--- src/rtl/generador_clk.sv ---
// generador_clk: per-channel programmable clock dividers with a free-running
// pixel-rate divider. Every output comes straight from a register.
module generador_clk #(
    parameter  int NCH     = 2,
    parameter  int WIDTH   = 24,
    parameter  int DIV_RST = 12499999,
    parameter  int PIX_DIV = 2,
    localparam int CH_W    = (NCH > 1) ? $clog2(NCH) : 1
) (
    input  logic             CLK_NX,
    input  logic             reset,
    input  logic [NCH-1:0]   en,
    input  logic             ld_we,
    input  logic [CH_W-1:0]  ld_ch,
    input  logic [WIDTH-1:0] ld_div,
    output logic             pixel_rate,
    output logic             pixel_tick,
    output logic [NCH-1:0]   clk_out,
    output logic [NCH-1:0]   tick
);

    localparam int PW = (PIX_DIV > 1) ? $clog2(PIX_DIV) : 1;

    logic [WIDTH-1:0] cnt_q [NCH];
    logic [WIDTH-1:0] cnt_d [NCH];
    logic [WIDTH-1:0] div_q [NCH];
    logic [WIDTH-1:0] div_d [NCH];
    logic [NCH-1:0]   clk_q, clk_d;
    logic [NCH-1:0]   tick_q, tick_d;
    logic [NCH-1:0]   ld_hit;

    logic [PW-1:0]    pix_cnt_q, pix_cnt_d;
    logic             pix_rate_q, pix_rate_d;
    logic             pix_tick_q, pix_tick_d;

    // Decode the write strobe; an out-of-range index matches no channel.
    always_comb begin
        ld_hit = '0;
        for (int unsigned i = 0; i < NCH; i++) begin
            ld_hit[i] = ld_we && (ld_ch == CH_W'(i));
        end
    end

    // Per-channel next state: a load beats the terminal count, disabled channels hold.
    always_comb begin
        clk_d  = clk_q;
        tick_d = '0;
        for (int unsigned i = 0; i < NCH; i++) begin
            cnt_d[i] = cnt_q[i];
            div_d[i] = div_q[i];
            if (ld_hit[i]) begin
                div_d[i] = ld_div;
                cnt_d[i] = '0;
            end else if (en[i]) begin
                if (cnt_q[i] == div_q[i]) begin
                    cnt_d[i]  = '0;
                    clk_d[i]  = ~clk_q[i];
                    tick_d[i] = ~clk_q[i];
                end else begin
                    cnt_d[i] = cnt_q[i] + WIDTH'(1);
                end
            end
        end
    end

    // Free-running pixel divider next state.
    always_comb begin
        pix_cnt_d  = pix_cnt_q + PW'(1);
        pix_rate_d = pix_rate_q;
        pix_tick_d = 1'b0;
        if (pix_cnt_q == PW'(PIX_DIV - 1)) begin
            pix_cnt_d  = '0;
            pix_rate_d = ~pix_rate_q;
            pix_tick_d = ~pix_rate_q;
        end
    end

    // State registers with synchronous active-low reset.
    always_ff @(posedge CLK_NX) begin
        if (!reset) begin
            for (int unsigned i = 0; i < NCH; i++) begin
                cnt_q[i] <= '0;
                div_q[i] <= WIDTH'(DIV_RST);
            end
            clk_q      <= '0;
            tick_q     <= '0;
            pix_cnt_q  <= '0;
            pix_rate_q <= 1'b0;
            pix_tick_q <= 1'b0;
        end else begin
            for (int unsigned i = 0; i < NCH; i++) begin
                cnt_q[i] <= cnt_d[i];
                div_q[i] <= div_d[i];
            end
            clk_q      <= clk_d;
            tick_q     <= tick_d;
            pix_cnt_q  <= pix_cnt_d;
            pix_rate_q <= pix_rate_d;
            pix_tick_q <= pix_tick_d;
        end
    end

    assign clk_out    = clk_q;
    assign tick       = tick_q;
    assign pixel_rate = pix_rate_q;
    assign pixel_tick = pix_tick_q;

endmodule
--- config.mk ---
export PLATFORM = asap7
export DESIGN_NAME = generador_clk
export DESIGN_NICKNAME = d
export VERILOG_FILES = /design/src/rtl/generador_clk.sv
export SDC_FILE = /design/constraint.sdc
export NUM_CORES = 1
export LEC_CHECK = 0
export BUFFER_PORTS_ARGS = -buffer_cell BUFx3_ASAP7_75t_R
export CAP_MARGIN = 5
export CELL_PAD_IN_SITES_DETAIL_PLACEMENT = 0
export CELL_PAD_IN_SITES_GLOBAL_PLACEMENT = 1
export CORE_ASPECT_RATIO = 1.75
export CORE_MARGIN = 2.5
export CORE_UTILIZATION = 54
export CORNER = BC
export CTS_BUF_LIST = BUFx8_ASAP7_75t_R
export DETAILED_ROUTE_END_ITERATION = 7
export PLACE_DENSITY_LB_ADDON = 0.1
export SYNTH_ARGS = -nofsm -noshare
export SYNTH_HDL_FRONTEND = slang
export SYNTH_SLANG_ARGS = --single-unit
--- constraint.sdc ---
# times in ps, capacitances in fF
create_clock -name CLK_NX -period 470 [get_ports CLK_NX]
set_input_delay 70.5 -clock CLK_NX [delete_from_list [all_inputs] [get_ports CLK_NX]]
set_output_delay 70.5 -clock CLK_NX [all_outputs]
set_load 0.5 [all_outputs]
* Yosys cells after proc, flatten, opt, wreduce, memory -nomap -nowiden
Memories as Yosys holds them, arrays and structs flattened. Cells that the tools add are included.
Storage, ports and cells: memories kept 2, register bits after elaboration 7, memory bits (writable) 96, bits in read-only memories 0, word-level logic and storage cells 51, bits in latches 0, output and inout bits 6
Memories:
- cnt_q | words 2, width 24, read ports 2, clocked after Yosys merged registers in 0, write ports 2, line 24 | logic [WIDTH-1:0] cnt_q [NCH];
- div_q | words 2, width 24, read ports 2, clocked after Yosys merged registers in 0, write ports 2, line 26 | logic [WIDTH-1:0] div_q [NCH];
Cells by class: multipliers 0, add/sub/neg operators 3, shifts and indexed selects 0, mux-type cells 14, reduce and logical (&&, ||, !) cells 8, eq/ne operators 2, bitwise logic cells 15, div/mod/pow operators 0, order comparisons 0
Operators with widths (number):
- two-way mux 24 bit | 12
- adder 24 x 1 -> 24 bit, second input constant | 2
- == test 24 bit | 2
- NOT 1 bit | 11
- OR reduction 4 bit | 2
- AND reduction 3 bit | 2
- OR 1 bit | 4
- logical AND 1 bit | 2
- two-way mux 1 bit | 2
- AND reduction 2 bit | 1
- OR reduction 2 bit | 1
- adder 1 bit, second input constant | 1

* Logic depth before layout (Yosys ltp)
Gate-level depths: netlist (run 1).
depth in word-level cells 5, mapped depth 8, depth with buffers taken out 6

* Worst setup path after synthesis (run 1)
OpenSTA, ideal clock, no wires.
path kind input -> register, start point input en[0], end point memory cnt_q[0][21], arrival 232.4 ps, stages 7, setup slack 222.6 ps, setup time 15.0 ps, path through INVx1 > OR5x1 > OR4x1 > BUFx2 > OR5x1 > XOR2x2 > AND2x2
RTL lines:
- from (decl) | line 12 | input logic [NCH-1:0] en,
- to (decl) | line 24

==> results of run 1 <==
## report_power, final
group | leakage (nW) | total, mW | switching [mW] | internal (mW)
Clock | 1.88 | 0.226 | 0.129 | 0.0978
Sequential | 15.8 | 0.351 | 0.00901 | 0.341
Combinational | 31.9 | 0.0654 | 0.0314 | 0.0340
## flip-flops by register name, summed over array words and instances (netlist names)
name,cells
div_q,48
pixel_rate,1
cnt_q,48
clk_out,2
pix_cnt_q,1
pixel_tick,1
tick,2
## layout make-up
type | instances | share of cell area [%]
clock inverter | 7 | 1.35
inverter | 28 | 1.53
clock buffer | 9 | 1.97
timing repair buffer | 37 | 4.05
multi-input combinational | 366 | 49.4
sequential | 103 | 37.6
tap | 112 | 4.09
## per-stage QoR
stage	instances	cell area (sq um)
4_1_cts	662	79.8
3_3_place_gp	646	77.2
2_1_floorplan	523	72.7
5_1_grt	662	79.8
3_5_place_dp	646	77.2
6_report	662	79.8
## per-layer routing
| metal | routed length (um) | global-route usage [%] | vias up |
|---|---|---|---|
| M1 | - | - | 1817 |
| M2 | 444 | 10.5 | 2380 |
| M3 | 727 | 12.8 | 149 |
| M4 | 72 | 1.83 | 40 |
| M5 | 72 | 2.49 | 0 |
| M6 | 0 | 0 | 0 |
| M7 | 0 | 0 | - |
## cell families after synthesis
group           Yosys count  share of synthesized area (%)
simple gates            226                           28.3
flops                   103                           41.3
compound gates           77                           12.0
xor+xnor                 63                           13.9
buf+inv                  54                           4.43
## worst paths after layout
path                from           end  cells past startpoint  slack [ps]
min reg2reg   pixel_rate    pixel_tick                      1          41
max          cnt_q[0][9]   cnt_q[0][6]                      6         193
min           ld_div[18]  div_q[0][18]                      3          39
max reg2reg  cnt_q[0][9]   cnt_q[0][6]                      6         193
## cell usage after synthesis, types with 2 or more instances
cell type  instances
NAND2x1           76
AO21x1            20
OR3x1             30
OR4x1             21
NOR2x1            18
DFFHQNx1         103
AND4x1             7
AND3x2             2
OR2x2              9
AOI22x1            4
BUFx2             23
AND3x1            23
AND2x2            28
AND5x1             2
XNOR2x2           22
BUFx3              2
OAI21x1           27
XOR2x2            41
OR5x1              9
OA211x2           19
INVx1             28
## worst max-delay path, cell delays in order (launching register included)
cell and delay, ps:
DFFHQNx1 55, XNOR2x2 27, AND4x1 22, AND5x1 32, AND5x1 32, NOR2x1 49, OA211x2 54
==> impl_results.md, run 1 <==
* Most common flop cell mapped by yosys: DFFHQNx1
* Synthesis-to-layout area growth at 9.85%
* Total congestion overflow at 0
* Actual slew at the worst max-slew pin at approximately 140 ps
* Wirelength per Cell at 1.99 um
* Vias in the first global route at 4154
* Root Driver: BUFx8
* Final setup vio count at 0
* Hold_buf cts at 0
* Mapped Avg Cell Area at 0.139 sq um
* Netlist Area Pre-Place at slightly above 70 sq um
* First-pass GRT wire length at 2080 um
* Antenna viol nets, final at 0
* Worst hold margin at 39.2 ps
* Fmax at 3600 MHz
* Power Dens Cells at 8050 nW/um^2
* FF/Latch Area at 30.0 sq um
* Cells after Synth at 523
* Die width at ~14 um
* Post-CTS Setup Inserts at 0
* Yosys top cell by area: DFFHQNx1
* Seq cells post-synth at 103
* Clk_skew at 3.24 ps
* Largest cells by area after synthesis: DFFHQNx1 41%, NAND2x1 9.1%, XOR2x2 9.0%
* TritonCTS clock tree: built
* Fraction of layout cells with a size suffix above 1 at about 33%
* Worst Path Arrival at 319 ps
* IO Port Bufs at 35
* Largest net degree at the start of global routing at 58
* Number of remaining DRC errors at 0
* Yosys top cell area share at 41.3%
* WS Path Type: register to register
* Ys async rst share at 0%
* Ys Warns at 1
* Final Wtd Congestion at 0.524
* Synth cell types at 30
* Vias per cell at around 6.6
* Final hold violation count at 0
* LEAKAGE at 49.5 nW
* CP required at 511 ps
* Iteration-0 DRC Markers at ~100
* Overall Power at 0.642 mW
* Fin util at between 60 and 70%
* Initial core utilization at ~55%
* Setup WS pre-CTS at 170 ps
* Max clock buf depth at 2
* Clock transition at path regs at roughly 16 ps
* DPL Wire Length at 1030 um
* Clk Latency, worst-skew pair at 43 ps
* Slew HR at 55.6%
* Outcome: finished clean
* Final period utilization at approximately three fifths
* Post-route setup slack at between 150 and 200 ps
* Register area share after synthesis at 41.3%
* CTS H-Tree Depth at 3
* RSZ-0062 raised after global routing: false
* Die Y at between 20 and 25 um
* Most common cell after layout, fill and taps aside: DFFHQNx1
* Tmin final at 277 ps
* MaxCap Viol Count at 0
* IO Pins at 36
* Core Region at 131 sq um
* Num CTS Buffers at 9
* Slew Limit Fails at 0
* Layout fillers at 683
* CP Max Fanout at 24
* CTS resizes at 0
* Vias at about 4.4k
* Post-Syn Nets at 553
* Sink Count at 103
* Row count at between 50 and 60
* Startpoint Class: register
* Endpoint type of the worst setup path: register
* GRT Total Usage at 5.73%
* DIE AREA at around 280 sq um
* Peak VDD IR at 2.33 mV
* Commonest non-fill, non-tap cells in the layout: 103 x DFFHQNx1, 76 x NAND2x1, 41 x XOR2x2, 37 x BUFx3, 30 x OR3x1
* TNS Setup at 0 ps
* Hold crit path type: input port to register
* Layout Nets at approximately 580
* N_diodes at 0
* Routed wire length at 1320 um
* Area of the multi-input gates at 39.4 sq um
* First-pass iteration count of the detailed router at 4
Power figures use the tool's default switching activity.
==> run 2: changes to the inputs <==
ABC_AREA = 1   (was default)
CORE_UTILIZATION = 51   (was 54)
clock period = 270 ps   (was 470 ps; I/O delays follow)
==> impl_results.md, run 2 <==
* Outcome: finished clean
* WS Path Type: register to register
* M4 wire len at 76 um
* Root Driver: BUFx8
* Clock transition at path regs at 17 ps
* Cells after Synth at 712
* LEAKAGE at approximately 60 nW
* Design area at around 99 sq um
* Wirelength per Cell at 2.28 um
* Post-CTS Setup Inserts at 0
* Netlist Area Pre-Place at between 90 and 100 sq um
* Power Dens Cells at 11900 nW/um^2
* Sink Count at roughly 100
* TritonCTS clock tree: built
* Vias in the first global route at roughly 5.5k
* Internal Pwr Total at 0.860 mW
* Final period utilization at between 80% and 90%
* Synthesis-to-layout area growth at 8.39%
* Simple-gate share of the synthesized area at 30.9%
* Num CTS Buffers at 9
* Inst Count DP at around 860
* Die width at 15.1 um
* Layout Nets at 774
* Startpoint Class: register
* Core Region at 174 sq um
* First-pass iteration count of the detailed router at 4
* Fraction of layout cells with a size suffix above 1 at 26.3%
* Peak VDD IR at 4.08 mV
* Slew HR at 57.1%
* First-pass GRT wire length at 2960 um
* M3 WL post-DR at 1240 um
* Clk Latency, worst-skew pair at 44 ps
* Commonest non-fill, non-tap cells in the layout: 103 x DFFHQNx1, 90 x NOR2x1, 89 x INVx1, 72 x NAND2x1
* Seq cells post-synth at 103
* Comb power frac at 13.9%
* Post-Syn Nets at ~740
* Initial core utilization at 52.6%
* CP required at roughly 300 ps
* Antenna viol nets, final at 0
* Commonest cells post-synth: 103 x DFFHQNx1, 90 x NOR2x1, 89 x INVx1
* Endpoint type of the worst setup path: register
* Sw Pwr at between 0.3 and 0.4 mW
* Yosys top cell by area: DFFHQNx1
* Regs by FF count: cnt_q (48), div_q (48)
* Synth cell types at 30
* Largest net degree at the start of global routing at 42
* Vias at 5685
* TNS Setup at 0 ps
* Seq pwr share at 53.1%
* Largest cells by area after synthesis: DFFHQNx1 33%, NOR2x1 8.6%, XOR2x2 7.0%
* Routed length on M2 at around 600 um
* Final hold violation count at 0
* Ys async rst share at 0%
* Row count at 64
* CP Max Fanout at 7
* GRT Total Usage at 7.07%
* Max clock buf depth at 2
* MaxCap Viol Count at 0
* Tmin final at ~230 ps
* Hold_buf cts at 0
* IO Port Bufs at 35
* Placed inst area at about 97 sq um
* Post-synthesis xor/xnor area fraction at between 10% and 20%
* Number of remaining DRC errors at 0
* Total congestion overflow at 0
* Sw Share at 26.8%
* DIE AREA at 343 sq um
* Vias per cell at 6.49
* Fin cells at 876
* Iteration-0 DRC Markers at 86
* Final Wtd Congestion at 0.547
* Leading cell type by number of instances after synthesis: DFFHQNx1
* Worst Path Arrival at 266 ps
* Top Metal Used: M5
* Compound-cell area share of the yosys netlist at approximately 16%
* IO Pins at 36
* Fmax at 4300 MHz
* Slew Limit Fails at 0
* N_diodes at 0
* Clk_skew at 4.15 ps
* Final setup vio count at 0
* Register area share after synthesis at 32.9%
* Yosys top cell area share at 32.9%
* Most common flop cell mapped by yosys: DFFHQNx1
* Routed wire length at roughly 2000 um
* Ys Warns at 1
* CTS resizes at 0
* Largest family of logic cells by synthesized area: simple AND/OR/NAND/NOR gates
* Adder-cell share of the synthesized area at 0%
* DPL Wire Length at 1670 um
* Clock share of power at approximately a third
* Die Y at 22.7 um
* Actual slew at the worst max-slew pin at ~140 ps
* RSZ-0062 raised after global routing: false
* Hold crit path type: input port to register
* Most common cell after layout, fill and taps aside: DFFHQNx1
* Mapped Avg Cell Area at approximately 0.13 sq um
* CTS H-Tree Depth at 3
run 2: cell types whose count changed after synthesis, moves of 12 or more:
| cell | before | now |
|---|---|---|
| NOR2x1 | 18 | 90 |
| INVx1 | 28 | 89 |
| AO21x1 | 20 | 52 |
| NOR3x1 | 0 | 28 |
| OR3x1 | 30 | 2 |
| OR4x1 | 21 | 2 |
| NAND3x1 | 0 | 18 |
| OA21x2 | 1 | 19 |
| AOI22x1 | 4 | 16 |
run 2: worst paths after layout:
check	cells after the start	to	start	slack, ps
hold reg to reg	1	pixel_tick	pixel_rate	40
setup reg to reg	7	cnt_q[0][43]	cnt_q[0][27]	37
hold / removal	2	div_q[0][17]	ld_div[17]	9
setup / recovery	7	cnt_q[0][43]	cnt_q[0][27]	37
run 2: power groups by stage:
stage | sequential (mW) | combinational (mW) | clock, mW
2_1_floorplan | 0.638 | 0.137 | 0
3_3_place_gp | 0.644 | 0.162 | 0
3_5_place_dp | 0.643 | 0.163 | 0
4_1_cts | 0.625 | 0.164 | 0.393
5_1_grt | 0.625 | 0.170 | 0.409
6_report | 0.624 | 0.163 | 0.388
run 2: through the flow:
stage / power (mW) / worst slack [ps] / util [%] / hold WS (ps)
2_1_floorplan: 0.775 / 57.1 / - / 38.0
3_3_place_gp: 0.806 / 36.4 / 55.7 / 38.8
3_5_place_dp: 0.807 / 35.2 / 55.7 / 40.2
4_1_cts: 1.18 / 37.9 / 57.0 / 7.02
5_1_grt: 1.20 / 29.0 / 57.0 / 6.36
6_report: 1.17 / 37.4 / 57.0 / 8.56
run 2: critical path, stage by stage (launching register included):
cell and delay (ps):
DFFHQNx1 64, NOR2x1 27, NAND3x1 27, NOR3x1 29
NAND2x1 31, NOR2x1 13, XOR2x2 21, NOR2x1 7
run 2: final cells by class:
class | count | area (sq um)
Sequential cell | 103 | 30.0
Tap cell | 128 | 3.73
Clock buffer | 10 | 1.75
Multi-Input combinational cell | 487 | 54.3
Clock inverter | 5 | 0.408
Inverter | 90 | 3.95
Timing Repair Buffer | 53 | 4.69
Fill cell | 990 | 74.7
run 2: routing by layer:
metal / track usage [%] / vias to the layer above
M6: 0 / 0
M1: - / 2336
M4: 1.48 / 44
M3: 18.3 / 144
M7: 0 / -
M2: 10.8 / 3161
M5: 2.76 / 0
run 2: cell families after synthesis:
kind of cell              after synthesis
DFF                                   103
and+or+nand+nor                       280
xor gates and xnor gates               72
AOI/OAI and AO/OA                     135
buffers and inverters                 122
==> run 3: changes to the inputs <==
MAX_ROUTING_LAYER = M5   (was default)
==> impl_results.md, run 3 (synthesized netlist as in run 2, its figures left out) <==
* Routed wire length at 1980 um
* Most common cell after layout, fill and taps aside: DFFHQNx1
* CTS resizes at 0
* Critical Path Start: cnt_q[0][27]
* Row count at 64
* Final hold violation count at 0
* DIE AREA at 343 sq um
* Worst Path Arrival at between 200 and 300 ps
* Power Dens Cells at 11900 nW/um^2
* First-pass GRT wire length at 2950 um
* Root Driver: BUFx8
* Iteration-0 DRC Markers at 99
* TNS Setup at 0 ps
* Total congestion overflow at 0
* Final period utilization at 86.5%
* Largest net degree at the start of global routing at 42
* MaxCap Viol Count at 0
* LEAKAGE at 59.6 nW
* Endpoint type of the worst setup path: register
* Slew Limit Fails at 0
* CP required at 305 ps
* Number of remaining DRC errors at 0
* Die width at ~15 um
* Num CTS Buffers at 9
* Final setup vio count at 0
* CTS H-Tree Depth at 3
* Final Wtd Congestion at 0.579
* WS Path Type: register to register
* RSZ-0062 raised after global routing: false
* Vias per cell at roughly 6.4
* Worst hold margin at 10.2 ps
* Die Y at 22.7 um
* Post-route setup slack at 36.3 ps
* Actual slew at the worst max-slew pin at around 150 ps
* TritonCTS clock tree: built
* IO Pins at 36
* Clk Latency, worst-skew pair at 43 ps
* Vias in the first global route at 5461
* Initial core utilization at between 50% and 60%
* IO Port Bufs at 35
* CP Max Fanout at 7
* Regs by FF count: cnt_q (48), div_q (48)
* DPL Wire Length at 1660 um
* Hold Crit Start: ld_div[12]
* Clk_skew at ~3.5 ps
* Design area at between 90 and 100 sq um
* Hold crit path type: input port to register
* Inst Count DP at between 800 and 900
* Layout fillers at about 1k
* First-pass iteration count of the detailed router at 2
* Placed inst area at 96.7 sq um
* Fraction of layout cells with a size suffix above 1 at 26.2%
* Sink Count at 103
* GRT Total Usage at 9.12%
* Max clock buf depth at 2
* Overall Power at 1.18 mW
* Core Region at 174 sq um
* Worst R2R Start: cnt_q[0][27]
* N_diodes at 0
* Antenna viol nets, final at 0
* Clock transition at path regs at 16 ps
* Layout Nets at 774
* Commonest non-fill, non-tap cells in the layout: 103 x DFFHQNx1, 90 x INVx1, 90 x NOR2x1, 72 x NAND2x1
* Fin cells at 876
* Tmin final at 234 ps
* Fmax at 4280 MHz
* Post-CTS Setup Inserts at 0
* Startpoint Class: register
* Synthesis-to-layout area growth at 8.42%
* Fin util at 57.0%
* Hold_buf cts at 0
* Peak VDD IR at 5.82 mV
* Wirelength per Cell at 2.26 um
* Slew HR at 53.7%
* Setup WS pre-CTS at 35.0 ps
* Vias at 5633
* Outcome: finished clean
run 3: worst paths after layout:
| kind | slack (ps) | cells past startpoint | end |
|---|---|---|---|
| hold reg to reg | 40 | 1 | pixel_tick |
| hold / removal | 10 | 2 | div_q[0][12] |
| setup / recovery | 36 | 6 | cnt_q[0][39] |
| setup reg to reg | 36 | 6 | cnt_q[0][39] |
run 3: critical path, cell delays in order (launching register included):
cell and delay (ps):
DFFHQNx1 63, NOR2x1 27, NAND3x1 28, NOR3x1 29, NAND2x1 31, XOR2x2 30, AND2x2 14
run 3: power by group:
part | internal (mW) | leakage, nW | switching [mW] | total, mW
clock | 0.190 | 1.84 | 0.200 | 0.391
combinational | 0.0829 | 41.9 | 0.0802 | 0.163
sequential | 0.599 | 15.9 | 0.0252 | 0.624
run 3: final cells by class:
cell class                 count  area (sq um)  area share, %
multi-input combinational    487          54.3           54.9
sequential                   103          30.0           30.4
clock buffer                  11          1.92           1.95
tap                          128          3.73           3.77
clock inverter                 4         0.262          0.265
inverter                      90          3.95           3.99
timing repair buffer          53          4.69           4.75
run 3: per-layer routing:
layer / vias up / global-route usage, % / routed length [um]
M6: 0 / - / 0
M1: 2336 / - / -
M3: 152 / 18.2 / 1230
M7: - / - / 0
M5: 0 / 2.65 / 88
M2: 3095 / 10.9 / 593
M4: 50 / 1.44 / 74
